## src/rtl/crc_append.sv

```systemverilog
// rtl/crc_append.sv - CRC-8 append framer for the SRAMC ingress packet path
//
// Takes a sop/eop-framed byte stream under a valid/ready handshake and re-emits
// it as: a standalone out_sop pulse, the data bytes, one CRC byte, then a
// standalone out_eop pulse. CRC is MSB-first with no reflection and no final XOR.
//
// Ports:
//   clk        clock, everything on the rising edge
//   rst_n      asynchronous active-low reset
//   in_valid   upstream beat valid
//   in_sop     first beat of a packet (only looked at while idle)
//   in_eop     last beat of a packet
//   in_data    upstream byte
//   in_ready   beat accepted this cycle (decoded from state only)
//   out_sop    one-cycle packet start pulse, no data
//   out_eop    one-cycle packet end pulse, no data
//   out_valid  out_data carries a data or CRC byte
//   out_data   output byte, holds its value between packets
//   len_err    pulses with the CRC byte when a packet was cut at MAX_LEN

module crc_append #(
  parameter int                   DATA_WIDTH = 8,
  parameter int                   CRC_WIDTH  = 8,
  parameter logic [CRC_WIDTH-1:0] POLYNOMIAL = 8'h07,
  parameter logic [CRC_WIDTH-1:0] INIT_VALUE = 8'h00,
  parameter int                   MAX_LEN    = 256
) (
  input  logic                  clk,
  input  logic                  rst_n,
  input  logic                  in_valid,
  input  logic                  in_sop,
  input  logic                  in_eop,
  input  logic [DATA_WIDTH-1:0] in_data,
  output logic                  in_ready,
  output logic                  out_sop,
  output logic                  out_eop,
  output logic                  out_valid,
  output logic [DATA_WIDTH-1:0] out_data,
  output logic                  len_err
);

  localparam int                   CNT_WIDTH = $clog2(MAX_LEN + 1);
  localparam logic [CNT_WIDTH-1:0] MAX_CNT   = CNT_WIDTH'(MAX_LEN);

  typedef enum logic [2:0] {
    S_IDLE,
    S_SOP,
    S_DATA,
    S_CRC,
    S_EOP
  } state_t;

  state_t                  state_q, state_d;
  logic [CRC_WIDTH-1:0]    crc_q, crc_d;
  logic [CNT_WIDTH-1:0]    cnt_q, cnt_d;
  logic                    trunc_q, trunc_d;
  logic                    out_sop_d, out_eop_d, out_valid_d, len_err_d;
  logic [DATA_WIDTH-1:0]   out_data_d;
  logic [CRC_WIDTH-1:0]    crc_upd;
  logic [CNT_WIDTH-1:0]    cnt_inc;
  logic                    hs;

  // Bytewise CRC step: fold the byte in, then one shift per data bit.
  function automatic logic [CRC_WIDTH-1:0] crc_next(input logic [CRC_WIDTH-1:0] c,
                                                    input logic [DATA_WIDTH-1:0] d);
    logic [CRC_WIDTH-1:0] r;
    r = c ^ d;
    for (int i = 0; i < DATA_WIDTH; i++) begin
      if (r[CRC_WIDTH-1]) r = (r << 1) ^ POLYNOMIAL;
      else                r = r << 1;
    end
    return r;
  endfunction

  assign in_ready = (state_q == S_SOP) || (state_q == S_DATA);
  assign hs       = in_valid && in_ready;
  // crc_q and cnt_q are reloaded on entry to S_SOP, so they already hold the
  // packet-start values when the first beat is taken.
  assign crc_upd  = crc_next(crc_q, in_data);
  assign cnt_inc  = cnt_q + CNT_WIDTH'(1);

  always_comb begin
    state_d     = state_q;
    crc_d       = crc_q;
    cnt_d       = cnt_q;
    trunc_d     = trunc_q;
    out_sop_d   = 1'b0;
    out_eop_d   = 1'b0;
    out_valid_d = 1'b0;
    len_err_d   = 1'b0;
    out_data_d  = out_data;

    case (state_q)
      S_IDLE: begin
        // The cycle that carries out_eop is a turnaround cycle: a waiting
        // request is only taken once it has passed, leaving one quiet cycle
        // between out_eop and the next out_sop.
        if (in_valid && in_sop && !out_eop) begin
          state_d   = S_SOP;
          out_sop_d = 1'b1;
          crc_d     = INIT_VALUE;
          cnt_d     = '0;
          trunc_d   = 1'b0;
        end
      end

      S_SOP, S_DATA: begin
        if (hs) begin
          out_valid_d = 1'b1;
          out_data_d  = in_data;
          crc_d       = crc_upd;
          cnt_d       = cnt_inc;
          if (in_eop || (cnt_inc == MAX_CNT)) begin
            state_d = S_CRC;
            trunc_d = !in_eop;
          end else begin
            state_d = S_DATA;
          end
        end
      end

      S_CRC: begin
        out_valid_d = 1'b1;
        out_data_d  = crc_q;
        len_err_d   = trunc_q;
        state_d     = S_EOP;
      end

      S_EOP: begin
        out_eop_d = 1'b1;
        state_d   = S_IDLE;
      end

      default: state_d = S_IDLE;
    endcase
  end

  always_ff @(posedge clk or negedge rst_n) begin
    if (!rst_n) begin
      state_q   <= S_IDLE;
      crc_q     <= INIT_VALUE;
      cnt_q     <= '0;
      trunc_q   <= 1'b0;
      out_sop   <= 1'b0;
      out_eop   <= 1'b0;
      out_valid <= 1'b0;
      out_data  <= '0;
      len_err   <= 1'b0;
    end else begin
      state_q   <= state_d;
      crc_q     <= crc_d;
      cnt_q     <= cnt_d;
      trunc_q   <= trunc_d;
      out_sop   <= out_sop_d;
      out_eop   <= out_eop_d;
      out_valid <= out_valid_d;
      out_data  <= out_data_d;
      len_err   <= len_err_d;
    end
  end

endmodule

```

## config.mk

```make
export PLATFORM = asap7
export DESIGN_NAME = crc_append
export DESIGN_NICKNAME = d
export VERILOG_FILES = /design/src/rtl/crc_append.sv
export SDC_FILE = /design/constraint.sdc
export NUM_CORES = 1
export LEC_CHECK = 0
export ABC_AREA = 1
export BUFFER_PORTS_ARGS = -buffer_cell BUFx4_ASAP7_75t_R
export CORE_ASPECT_RATIO = 1.1
export CORE_UTILIZATION = 60
export CORNER = TC
export CTS_BUF_LIST = BUFx2_ASAP7_75t_R
export DETAILED_ROUTE_END_ITERATION = 10
export PLACE_DENSITY = 0.83
export SLEW_MARGIN = 15
export SYNTH_ARGS = -nofsm -noshare
export SYNTH_HDL_FRONTEND = slang
export SYNTH_SLANG_ARGS = --single-unit
```

## constraint.sdc

```tcl
# times in ps, capacitances in fF
create_clock -name clk -period 275 [get_ports clk]
set_input_delay 0 -clock clk [delete_from_list [all_inputs] [get_ports clk]]
set_output_delay 0 -clock clk [all_outputs]
set_load 3 [all_outputs]
```

==> results_dict.tcl, run 1 <==
set metrics [dict create \
    area_growth_pct 27.55 \
    fin_crit_ps 267.7 \
    cp_max_fo 6 \
    clock_latency_ps 50 \
    synthFlopType "DFFASRHQNx1" \
    syn_area_sq_um 29.06 \
    synthTopCellsByCount "DFFASRHQNx1, NAND2x1, INVx1" \
    hp-class "input port to flip-flop" \
    grt_overflow 0 \
    ff2ff_path_depth 8 \
    peakVddDrop_mv 4.806 \
    cts-buffers-inserted 5 \
    critPathLaunch "state_q[1]$_DFFE_PN0P_" \
    initial_core_util_pct 62.83 \
    ys_seq_area_share_pct 43.05 \
    antenna_cells 0 \
    timing.rr.end "crc_q[6]$_DFFE_PN0P_" \
    cts_max_level 2 \
    synthTopCellsByArea "DFFASRHQNx1, NAND2x1, XOR2x2" \
    cp-start-kind "flip-flop" \
    dr.pass1.iters 2 \
    vias 1949 \
    required_ps 305 \
    cts_max_path_buffers 2 \
    root_buffer "BUFx2" \
    fin_crit_sh_pct 97.35 \
    nets 306 \
    hold_violations 0 \
    leakagePower_uw 0.02576 \
    arrival_ps 298 \
    cts_tree "built" \
    drv_slew 0 \
    crit_slowest_cell "DFFASRHQNx1" \
    synth_seq_cells 33 \
    drc_errors 0 \
    hold_slack_ps 2.786 \
    die_w_um 8.635 \
    critPathCapture "crc_q[6]$_DFFE_PN0P_" \
    dpl_cell_area_sq_um 35.20 \
    num_io_pins 26 \
    synth.distinct_cells 27 \
    postSynthAreaPerCell_sq_um 0.1431 \
    gp_congestion 0.5103 \
    grt_pass1_wl_um 777 \
    port_buffers 25 \
    die_area_sq_um 80.30 \
    power.density_nw_per_um2 25340 \
    critPathKind "flip-flop to flip-flop" \
    grt_usage_pct 7.392 \
    path_clk_slew_ps 29 \
    synth.most_common_cell "DFFASRHQNx1" \
    drt_wl_total_um 466 \
    cts.sinks 33 \
    post-dp-hpwl_um 353.4 \
    yosysTopAreaCell "DFFASRHQNx1" \
    status "complete, no violations" \
    ys_warn_count 1 \
    core_sq_um 46.25 \
    wl_per_cell_um 1.351 \
    synth_top_area_share_pct 43.05 \
    slew_headroom_pct 55.27 \
    hold_depth 5 \
    synth_cells 203 \
    final_layout_size_suffix_gt1_share_pct 40.27 \
    maxCapViolations 0 \
    clock_skew_ps 4.230 \
    vias_per_cell 5.649 \
    setup_tns_ps 0 \
    grt_max_degree 34 \
    worst-r2r-setup-slack_ps 7 \
    drt_iter0_markers 13 \
    rr_startpoint "state_q[1]$_DFFE_PN0P_" \
    rows 26 \
    async_reset_ff_share_pct 100.0 \
    final_antenna_net_count 0 \
    worst_pin_slew_ps 143.1 \
    fmax_ghz 3.735 \
    die_h_um 9.299 \
    setup_viol 0 \
    slowest_delay_ps 74 \
    crit_chain "NAND2x1 -> INVx2 -> NOR2x2 -> AND2x4 -> NOR3x2 -> BUFx6f -> BUFx3 -> OAI22x1" \
    end_kind "flip-flop" \
    grt_pass1_vias 1744 \
    stdcell_area_sq_um 37.06 \
]
[cells in the final DEF (no fill, tap or decap)]
cell type and count:
OAI22x1 6, AND5x1 1, BUFx6f 2, NOR2x2 2, BUFx3 12, AOI22x1 1, AND3x1 3, DFFASRHQNx1 33
NOR3x2 1, AND2x2 14, NOR2x1 9, AND2x4 2, XNOR2x2 6, INVx3 3, AO21x1 18, TIEHIx1 33
AO21x2 1, XOR2x2 13, OR3x1 3, OR2x2 1, AOI21x1 5, OAI21x1 9, OA211x2 1, INVx1 26
NAND2x1 28, BUFx4 25, OA21x2 10, INVx2 4, BUFx2 21
[layout make-up]
| type | instances | area (sq um) |
|---|---|---|
| clock buffers | 6 | 0.4374 |
| clock inverters | 1 | 0.05832 |
| fillers | 239 | 9.185 |
| inverters | 32 | 1.531 |
| multi-input cells | 134 | 14.58 |
| flip-flops and latches | 33 | 12.51 |
| well taps | 52 | 1.516 |
| tie cells | 33 | 1.443 |
| repair buffers | 54 | 4.986 |
[timing repair]
item                                    in CTS  in global routing
setup buffers                                0                  3
hold buffers                                15                  0
resized for setup                            0                  1
hold endpoints to repair                    44                  0
endpoints found under the setup margin       0                 11
[critical path, delay by kind of cell (launching register included)]
kind                   cells  cell delay, ps
and+or+nand+nor            4              91
DFF                        1              74
buffers and inverters      3              67
AOI/OAI and AO/OA          1              14
[power breakdown]
group          leakage (uW)  internal (uW)  switching, uW
clock network      0.000460           23.1           44.0
registers           0.00524            194           38.1
logic                0.0201            321            319
[worst min-delay path by stage]
stage / startpoint / end / slack [ps]
4_1_cts: in_eop / trunc_q$_DFFE_PN0P_ / 1
3_3_place_gp: rst_n / cnt_q[7]$_DFFE_PN0P_ / 18
6_report: in_eop / trunc_q$_DFFE_PN0P_ / 3
5_1_grt: in_eop / trunc_q$_DFFE_PN0P_ / 3
2_1_floorplan: rst_n / cnt_q[0]$_DFFE_PN0P_ / -21
3_5_place_dp: rst_n / cnt_q[7]$_DFFE_PN0P_ / 18
[per-layer routing]
layer,track usage (%),vias up,wire (um)
M1,-,786,-
M2,17.59,1051,187
M3,14.49,96,231
M4,2.062,16,35
M5,1.917,0,12
M6,0,0,0
M7,0,-,0
[flip-flops by register name, indices dropped and copies added (netlist names)]
signal     flops
state_q        3
out_valid      1
out_eop        1
trunc_q        1
crc_q          8
out_sop        1
cnt_q          9
out_data       8
len_err        1
[cells by family (layout without fill, tap and decap cells)]
family | after synthesis | in the layout | share of synthesized area (%)
AOI/OAI and AO/OA | 51 | 51 | 18.82
other | 1 | 33 | 0.1505
xor gates and xnor gates | 19 | 19 | 10.49
DFF | 33 | 33 | 43.05
and+or+nand+nor | 64 | 64 | 20.87
buffers and inverters | 35 | 93 | 6.623
[metrics by stage]
step           util, %  std cells  total power, uW  setup slack [ps]
6_report         80.14        345            939.3             7.275
5_1_grt          80.14        345            974.2            -1.975
4_1_cts          79.54        342            925.5             1.240
3_5_place_dp     76.10        320            854.9             2.125
3_3_place_gp     76.10        320            846.7             9.116
2_1_floorplan        -        235            737.4             3.899
No activity file was read; power rests on OpenSTA's default activity.
==> inputs of run 2 (changes only) <==
CELL_PAD_IN_SITES_DETAIL_PLACEMENT = 0   (was not set)
CELL_PAD_IN_SITES_GLOBAL_PLACEMENT = 1   (was not set)
CORE_UTILIZATION = 49   (was 60)
PLACE_DENSITY = not set   (was 0.83)
PLACE_DENSITY_LB_ADDON = 0.1   (was not set)
==> results_dict.tcl, run 2 (synthesized netlist as in run 1, its figures left out) <==
set metrics [dict create \
    initial_core_util_pct 50.91 \
    setup_viol 0 \
    reg_top3 "cnt_q (9), crc_q (8), out_data (8)" \
    maxCapViolations 0 \
    worst_pin_slew_ps 142.5 \
    fin_crit_ps 264.9 \
    grt_usage_pct 6.524 \
    cts-buffers-inserted 5 \
    critPathKind "flip-flop to flip-flop" \
    final_antenna_net_count 0 \
    drc_errors 0 \
    cts_tree "built" \
    drv_slew 0 \
    path_clk_slew_ps 31 \
    cts.sinks 33 \
    rows 29 \
    cp-start-kind "flip-flop" \
    gp_congestion 0.5325 \
    root_buffer "BUFx2" \
    antenna_cells 0 \
    p_int_uw 532.3 \
    grt_pass1_vias 1784 \
    fin_crit_sh_pct 96.34 \
    die_h_um 10.08 \
    grt_max_degree 34 \
    end_kind "flip-flop" \
    arrival_ps 296 \
    leakagePower_uw 0.02577 \
    clock_skew_ps 4.543 \
    post-dp-hpwl_um 346.8 \
    setup_tns_ps 0 \
    largest_register "cnt_q" \
    vias_per_cell 5.374 \
    status "complete, no violations" \
    clock_latency_ps 51 \
    cts_max_path_buffers 2 \
    core_sq_um 57.08 \
    peakVddDrop_mv 5.238 \
    wl_per_cell_um 1.337 \
    fmax_ghz 3.774 \
    rr_startpoint "state_q[1]$_DFFE_PN0P_" \
    hp-class "input port to asynchronous set/reset pin" \
    hold_violations 0 \
    largest_reg_flops 9 \
    final_cell_mix "DFFASRHQNx1, TIEHIx1, NAND2x1, INVx1, BUFx4" \
    nets 307 \
    seqPwrFrac_pct 24.5 \
    vias 1897 \
    drt_iter0_markers 25 \
    ff2ff_path_depth 7 \
    grt_pass1_wl_um 776 \
    grt_overflow 0 \
    switchingPower_uw 405.4 \
    cts_max_level 2 \
    hold_slack_ps 6.749 \
    port_buffers 25 \
    area_growth_pct 28.65 \
    fin_util_pct 65.49 \
    drt_wl_total_um 472 \
    power.density_nw_per_um2 25080 \
    cp_max_fo 5 \
    dr.pass1.iters 3 \
    num_io_pins 26 \
    timing.rr.end "trunc_q$_DFFE_PN0P_" \
    slew_headroom_pct 55.46 \
    comb_power_share_pct 68.1 \
    worst-r2r-setup-slack_ps 10 \
    p_total_uw 937.7 \
    pwr-share-clk_pct 7.3 \
    die_w_um 9.342 \
    required_ps 306 \
    die_area_sq_um 94.13 \
    rsz0062_at_grt "false" \
    p_sw_share_pct 43.23 \
    final_layout_size_suffix_gt1_share_pct 40.68 \
]
[run 2: cell types whose count changed in the layout (fill, tap and decap cells not counted)]
| cell | change |
|---|---|
| INVx2 | +3 |
| BUFx6f | -1 |
| INVx1 | -1 |
| NOR3x1 | +1 |
[run 2: stage by stage]
step	std cells	instance area (sq um)	setup slack (ps)
3_5_place_dp	323	35.05	3.920
3_3_place_gp	323	35.05	5.588
2_1_floorplan	235	30.46	3.899
6_report	353	37.38	10.06
4_1_cts	349	36.93	3.137
5_1_grt	353	37.38	5.298
[run 2: layout make-up]
type	count	area [sq um]
Fill cell	336	19.70
Multi-Input combinational cell	135	14.74
Clock inverter	3	0.1750
Inverter	32	1.545
Tie cell	33	1.443
Sequential cell	33	12.51
Timing Repair Buffer	54	4.913
Clock buffer	5	0.3645
Tap cell	58	1.691
[run 2: power groups by stage]
stage | Combinational [uW] | Sequential (uW) | Clock, uW
6_report | 639 | 230 | 68.7
2_1_floorplan | 502 | 235 | 0
5_1_grt | 670 | 234 | 74.4
4_1_cts | 619 | 230 | 71.7
3_5_place_dp | 601 | 235 | 0
3_3_place_gp | 598 | 234 | 0
[run 2: timing repair]
action                                  in CTS  in global routing
setup buffers                                2                  3
pin swaps                                    1                  2
hold buffers                                16                  0
hold endpoints to repair                    45                  0
endpoints found under the setup margin       1                  5
gates resized for setup                      0                  2
cloned                                       0                  1
[run 2: per-layer routing]
metal  wire [um]  global-route usage [%]  part of all wire [%]  vias to the layer above
M6             0                       0                     0                        0
M2           198                   14.51                    42                     1021
M5            15                   2.668                   3.2                        0
M1             -                       -                     -                      791
M3           223                   12.95                    47                       67
M7             0                       0                     0                        -
M4            34                   1.819                   7.2                       18
[run 2: worst max path at each step]
stage	depth (start not counted)	startpoint	end	slack [ps]
after global routing	7	crc_q[7]$_DFFE_PN0P_	crc_q[2]$_DFFE_PN0P_	5
after floorplan	8	state_q[0]$_DFFE_PN0P_	trunc_q$_DFFE_PN0P_	4
after global placement	7	state_q[0]$_DFFE_PN0P_	cnt_q[1]$_DFFE_PN0P_	6
after detailed placement	7	state_q[0]$_DFFE_PN0P_	cnt_q[1]$_DFFE_PN0P_	4
final	7	state_q[1]$_DFFE_PN0P_	trunc_q$_DFFE_PN0P_	10
after CTS	7	state_q[0]$_DFFE_PN0P_	cnt_q[1]$_DFFE_PN0P_	3
[run 2: worst max-delay path, stage by stage, from the launching register on]
cell and delay (ps):
DFFASRHQNx1 76, NAND2x1 28, INVx2 16, OA211x2 49
NOR3x2 24, BUFx3 26, NAND2x1 10, AOI22x1 15
==> inputs of run 3 (changes only) <==
ABC_AREA = not set   (was 1)
TNS_END_PERCENT = 20   (was not set)
==> results_dict.tcl, run 3 <==
set metrics [dict create \
    num_io_pins 26 \
    die_h_um 9.912 \
    syn_area_sq_um 27.89 \
    grt_max_degree 34 \
    drt_iter0_markers 24 \
    end_kind "flip-flop" \
    fin_crit_ps 262.1 \
    cp-start-kind "flip-flop" \
    required_ps 312 \
    yosysTopAreaCell "DFFASRHQNx1" \
    post-dp-hpwl_um 366.5 \
    cts_max_level 2 \
    async_reset_ff_share_pct 100.0 \
    hold_violations 0 \
    ys_seq_area_share_pct 44.85 \
    vias_per_cell 5.718 \
    largest_reg_flops 9 \
    synth_cells 187 \
    setup_tns_ps 0 \
    rows 29 \
    antenna_cells 0 \
    slew_headroom_pct 54.07 \
    layout.cells.non_filler 337 \
    seqPwrFrac_pct 26.4 \
    drc_errors 0 \
    rsz0062_at_grt "false" \
    synthTopCellsByArea "DFFASRHQNx1, XNOR2x2, AOI21x1" \
    pwr-share-clk_pct 7.8 \
    final_antenna_net_count 0 \
    dp_cells 313 \
    critPathKind "flip-flop to flip-flop" \
    path_clk_slew_ps 34 \
    hp-class "input port to asynchronous set/reset pin" \
    status "complete, no violations" \
    hold_slack_ps 6.041 \
    cts-buffers-inserted 5 \
    multiInputGateArea_sq_um 13.59 \
    port_buffers 25 \
    die_w_um 9.193 \
    wl_per_cell_um 1.493 \
    clock_latency_ps 52 \
    area_growth_pct 30.53 \
    cts.sinks 33 \
    initial_core_util_pct 49.97 \
    nets 291 \
    core_sq_um 55.81 \
    peakVddDrop_mv 4.181 \
    final_cell_mix "DFFASRHQNx1, TIEHIx1, INVx1, BUFx4, BUFx2" \
    dr.pass1.iters 4 \
    grt_usage_pct 7.277 \
    fin_crit_sh_pct 95.30 \
    vias 1927 \
    synth_top_area_share_pct 44.85 \
    grt_overflow 0 \
    die_area_sq_um 91.12 \
    largest_register "cnt_q" \
    final_layout_size_suffix_gt1_share_pct 40.86 \
    grt_pass1_wl_um 845 \
    drt_wl_total_um 503 \
    cts_tree "built" \
    p_int_uw 534.7 \
    synthFlopType "DFFASRHQNx1" \
    arrival_ps 299 \
    ys_warn_count 1 \
    root_buffer "BUFx2" \
    regArea_sq_um 12.51 \
    drv_slew 0 \
    cp_max_fo 5 \
    num-fill-cells 315 \
    synth.distinct_cells 30 \
    clock_skew_ps 5.695 \
    power.density_nw_per_um2 24830 \
    maxCapViolations 0 \
    p_sw_share_pct 40.86 \
    synth_seq_cells 33 \
    gp_congestion 0.5384 \
    setup_viol 0 \
    reg_top3 "cnt_q (9), crc_q (8), out_data (8)" \
    grt_pass1_vias 1893 \
    leakagePower_uw 0.02478 \
    switchingPower_uw 369.4 \
    cts_max_path_buffers 2 \
    fmax_ghz 3.816 \
    comb_power_share_pct 65.8 \
    synthTopCellsByCount "DFFASRHQNx1, INVx1, XNOR2x2" \
    worst_pin_slew_ps 147.0 \
    postSynthAreaPerCell_sq_um 0.1492 \
    synth.most_common_cell "DFFASRHQNx1" \
]
==> run 3: cell count changes after synthesis, moves of 4 or more <==
cell     before  now
AND2x2       14    2
AO21x1       18   13
AOI21x1       5   10
NAND2x1      28   13
NOR2x1        9    5
OA211x2       1    9
XNOR2x2       6   16
XOR2x2       13    4
==> run 3: layout make-up <==
| class | instances | area share, % |
|---|---|---|
| clock buffer | 5 | 1.001 |
| clock inverter | 3 | 0.4806 |
| inverter | 28 | 3.444 |
| multi-input combinational | 119 | 37.32 |
| sequential | 33 | 34.36 |
| tap | 58 | 4.646 |
| tie | 33 | 3.965 |
| timing repair buffer | 58 | 14.78 |
==> run 3: cell families (layout without fill, tap and decap cells) <==
kind of cell	Yosys count	after routing	synth area share, %
flip-flops	33	33	44.85
buffers and inverters	34	94	6.273
AND/OR/NAND/NOR	40	40	13.33
XOR/XNOR	23	23	13.38
AO/OA/AOI/OAI	56	56	22.01
other	1	33	0.1568
==> run 3: power groups by stage <==
stage | registers (uW) | logic (uW) | clock network (uW)
floorplan | 251 | 452 | 0
global placement | 243 | 589 | 0
detailed placement | 243 | 593 | 0
CTS | 239 | 598 | 72.7
global route | 243 | 621 | 76.0
finish | 239 | 595 | 70.7
==> run 3: worst paths after layout <==
path | from | end | slack (ps) | cells past startpoint
setup reg to reg | cnt_q[0]$_DFFE_PN0P_ | state_q[0]$_DFFE_PN0P_ | 13 | 6
hold / removal | rst_n | out_sop$_DFF_PN0_ | 6 | 3
max in group asynchronous | rst_n | out_data[0]$_DFFE_PN0P_ | 235 | 3
min in group clk | in_eop | trunc_q$_DFFE_PN0P_ | 7 | 5
hold reg to reg | cnt_q[3]$_DFFE_PN0P_ | cnt_q[3]$_DFFE_PN0P_ | 59 | 1
setup / recovery | cnt_q[0]$_DFFE_PN0P_ | state_q[0]$_DFFE_PN0P_ | 13 | 6
==> run 3: what timing repair did <==
item | 4_1_cts | 5_1_grt
setup buffers | 0 | 0
endpoints found under the hold margin | 45 | 0
gates resized for setup | 0 | 0
hold buffers | 16 | 0
==> run 3: through the flow <==
stage / power, uW / worst slack, ps / util [%] / area [sq um]
finish: 904.1 / 12.93 / 65.23 / 36.41
global route: 940.0 / 5.000 / 65.23 / 36.41
CTS: 909.7 / 12.60 / 65.23 / 36.41
detailed placement: 835.7 / 14.80 / 62.17 / 34.70
global placement: 831.8 / 20.63 / 62.17 / 34.70
floorplan: 703.0 / 3.070 / - / 29.29
==> run 3: routing by layer <==
layer	global-route usage, %	vias to the layer above	wire length, um
M2	14.83	1072	193
M5	2.007	0	15
M3	16.07	75	265
M6	0	0	0
M4	2.385	20	29
M1	-	760	-
M7	0	-	0
==> run 3: worst max-delay path, cell delays in order, from the launching register on <==
cell	delay, ps
DFFASRHQNx1	77
OR4x1	44
OR4x1	48
NOR2x1	19
AND2x4	24
OR3x1	16
AO21x2	19
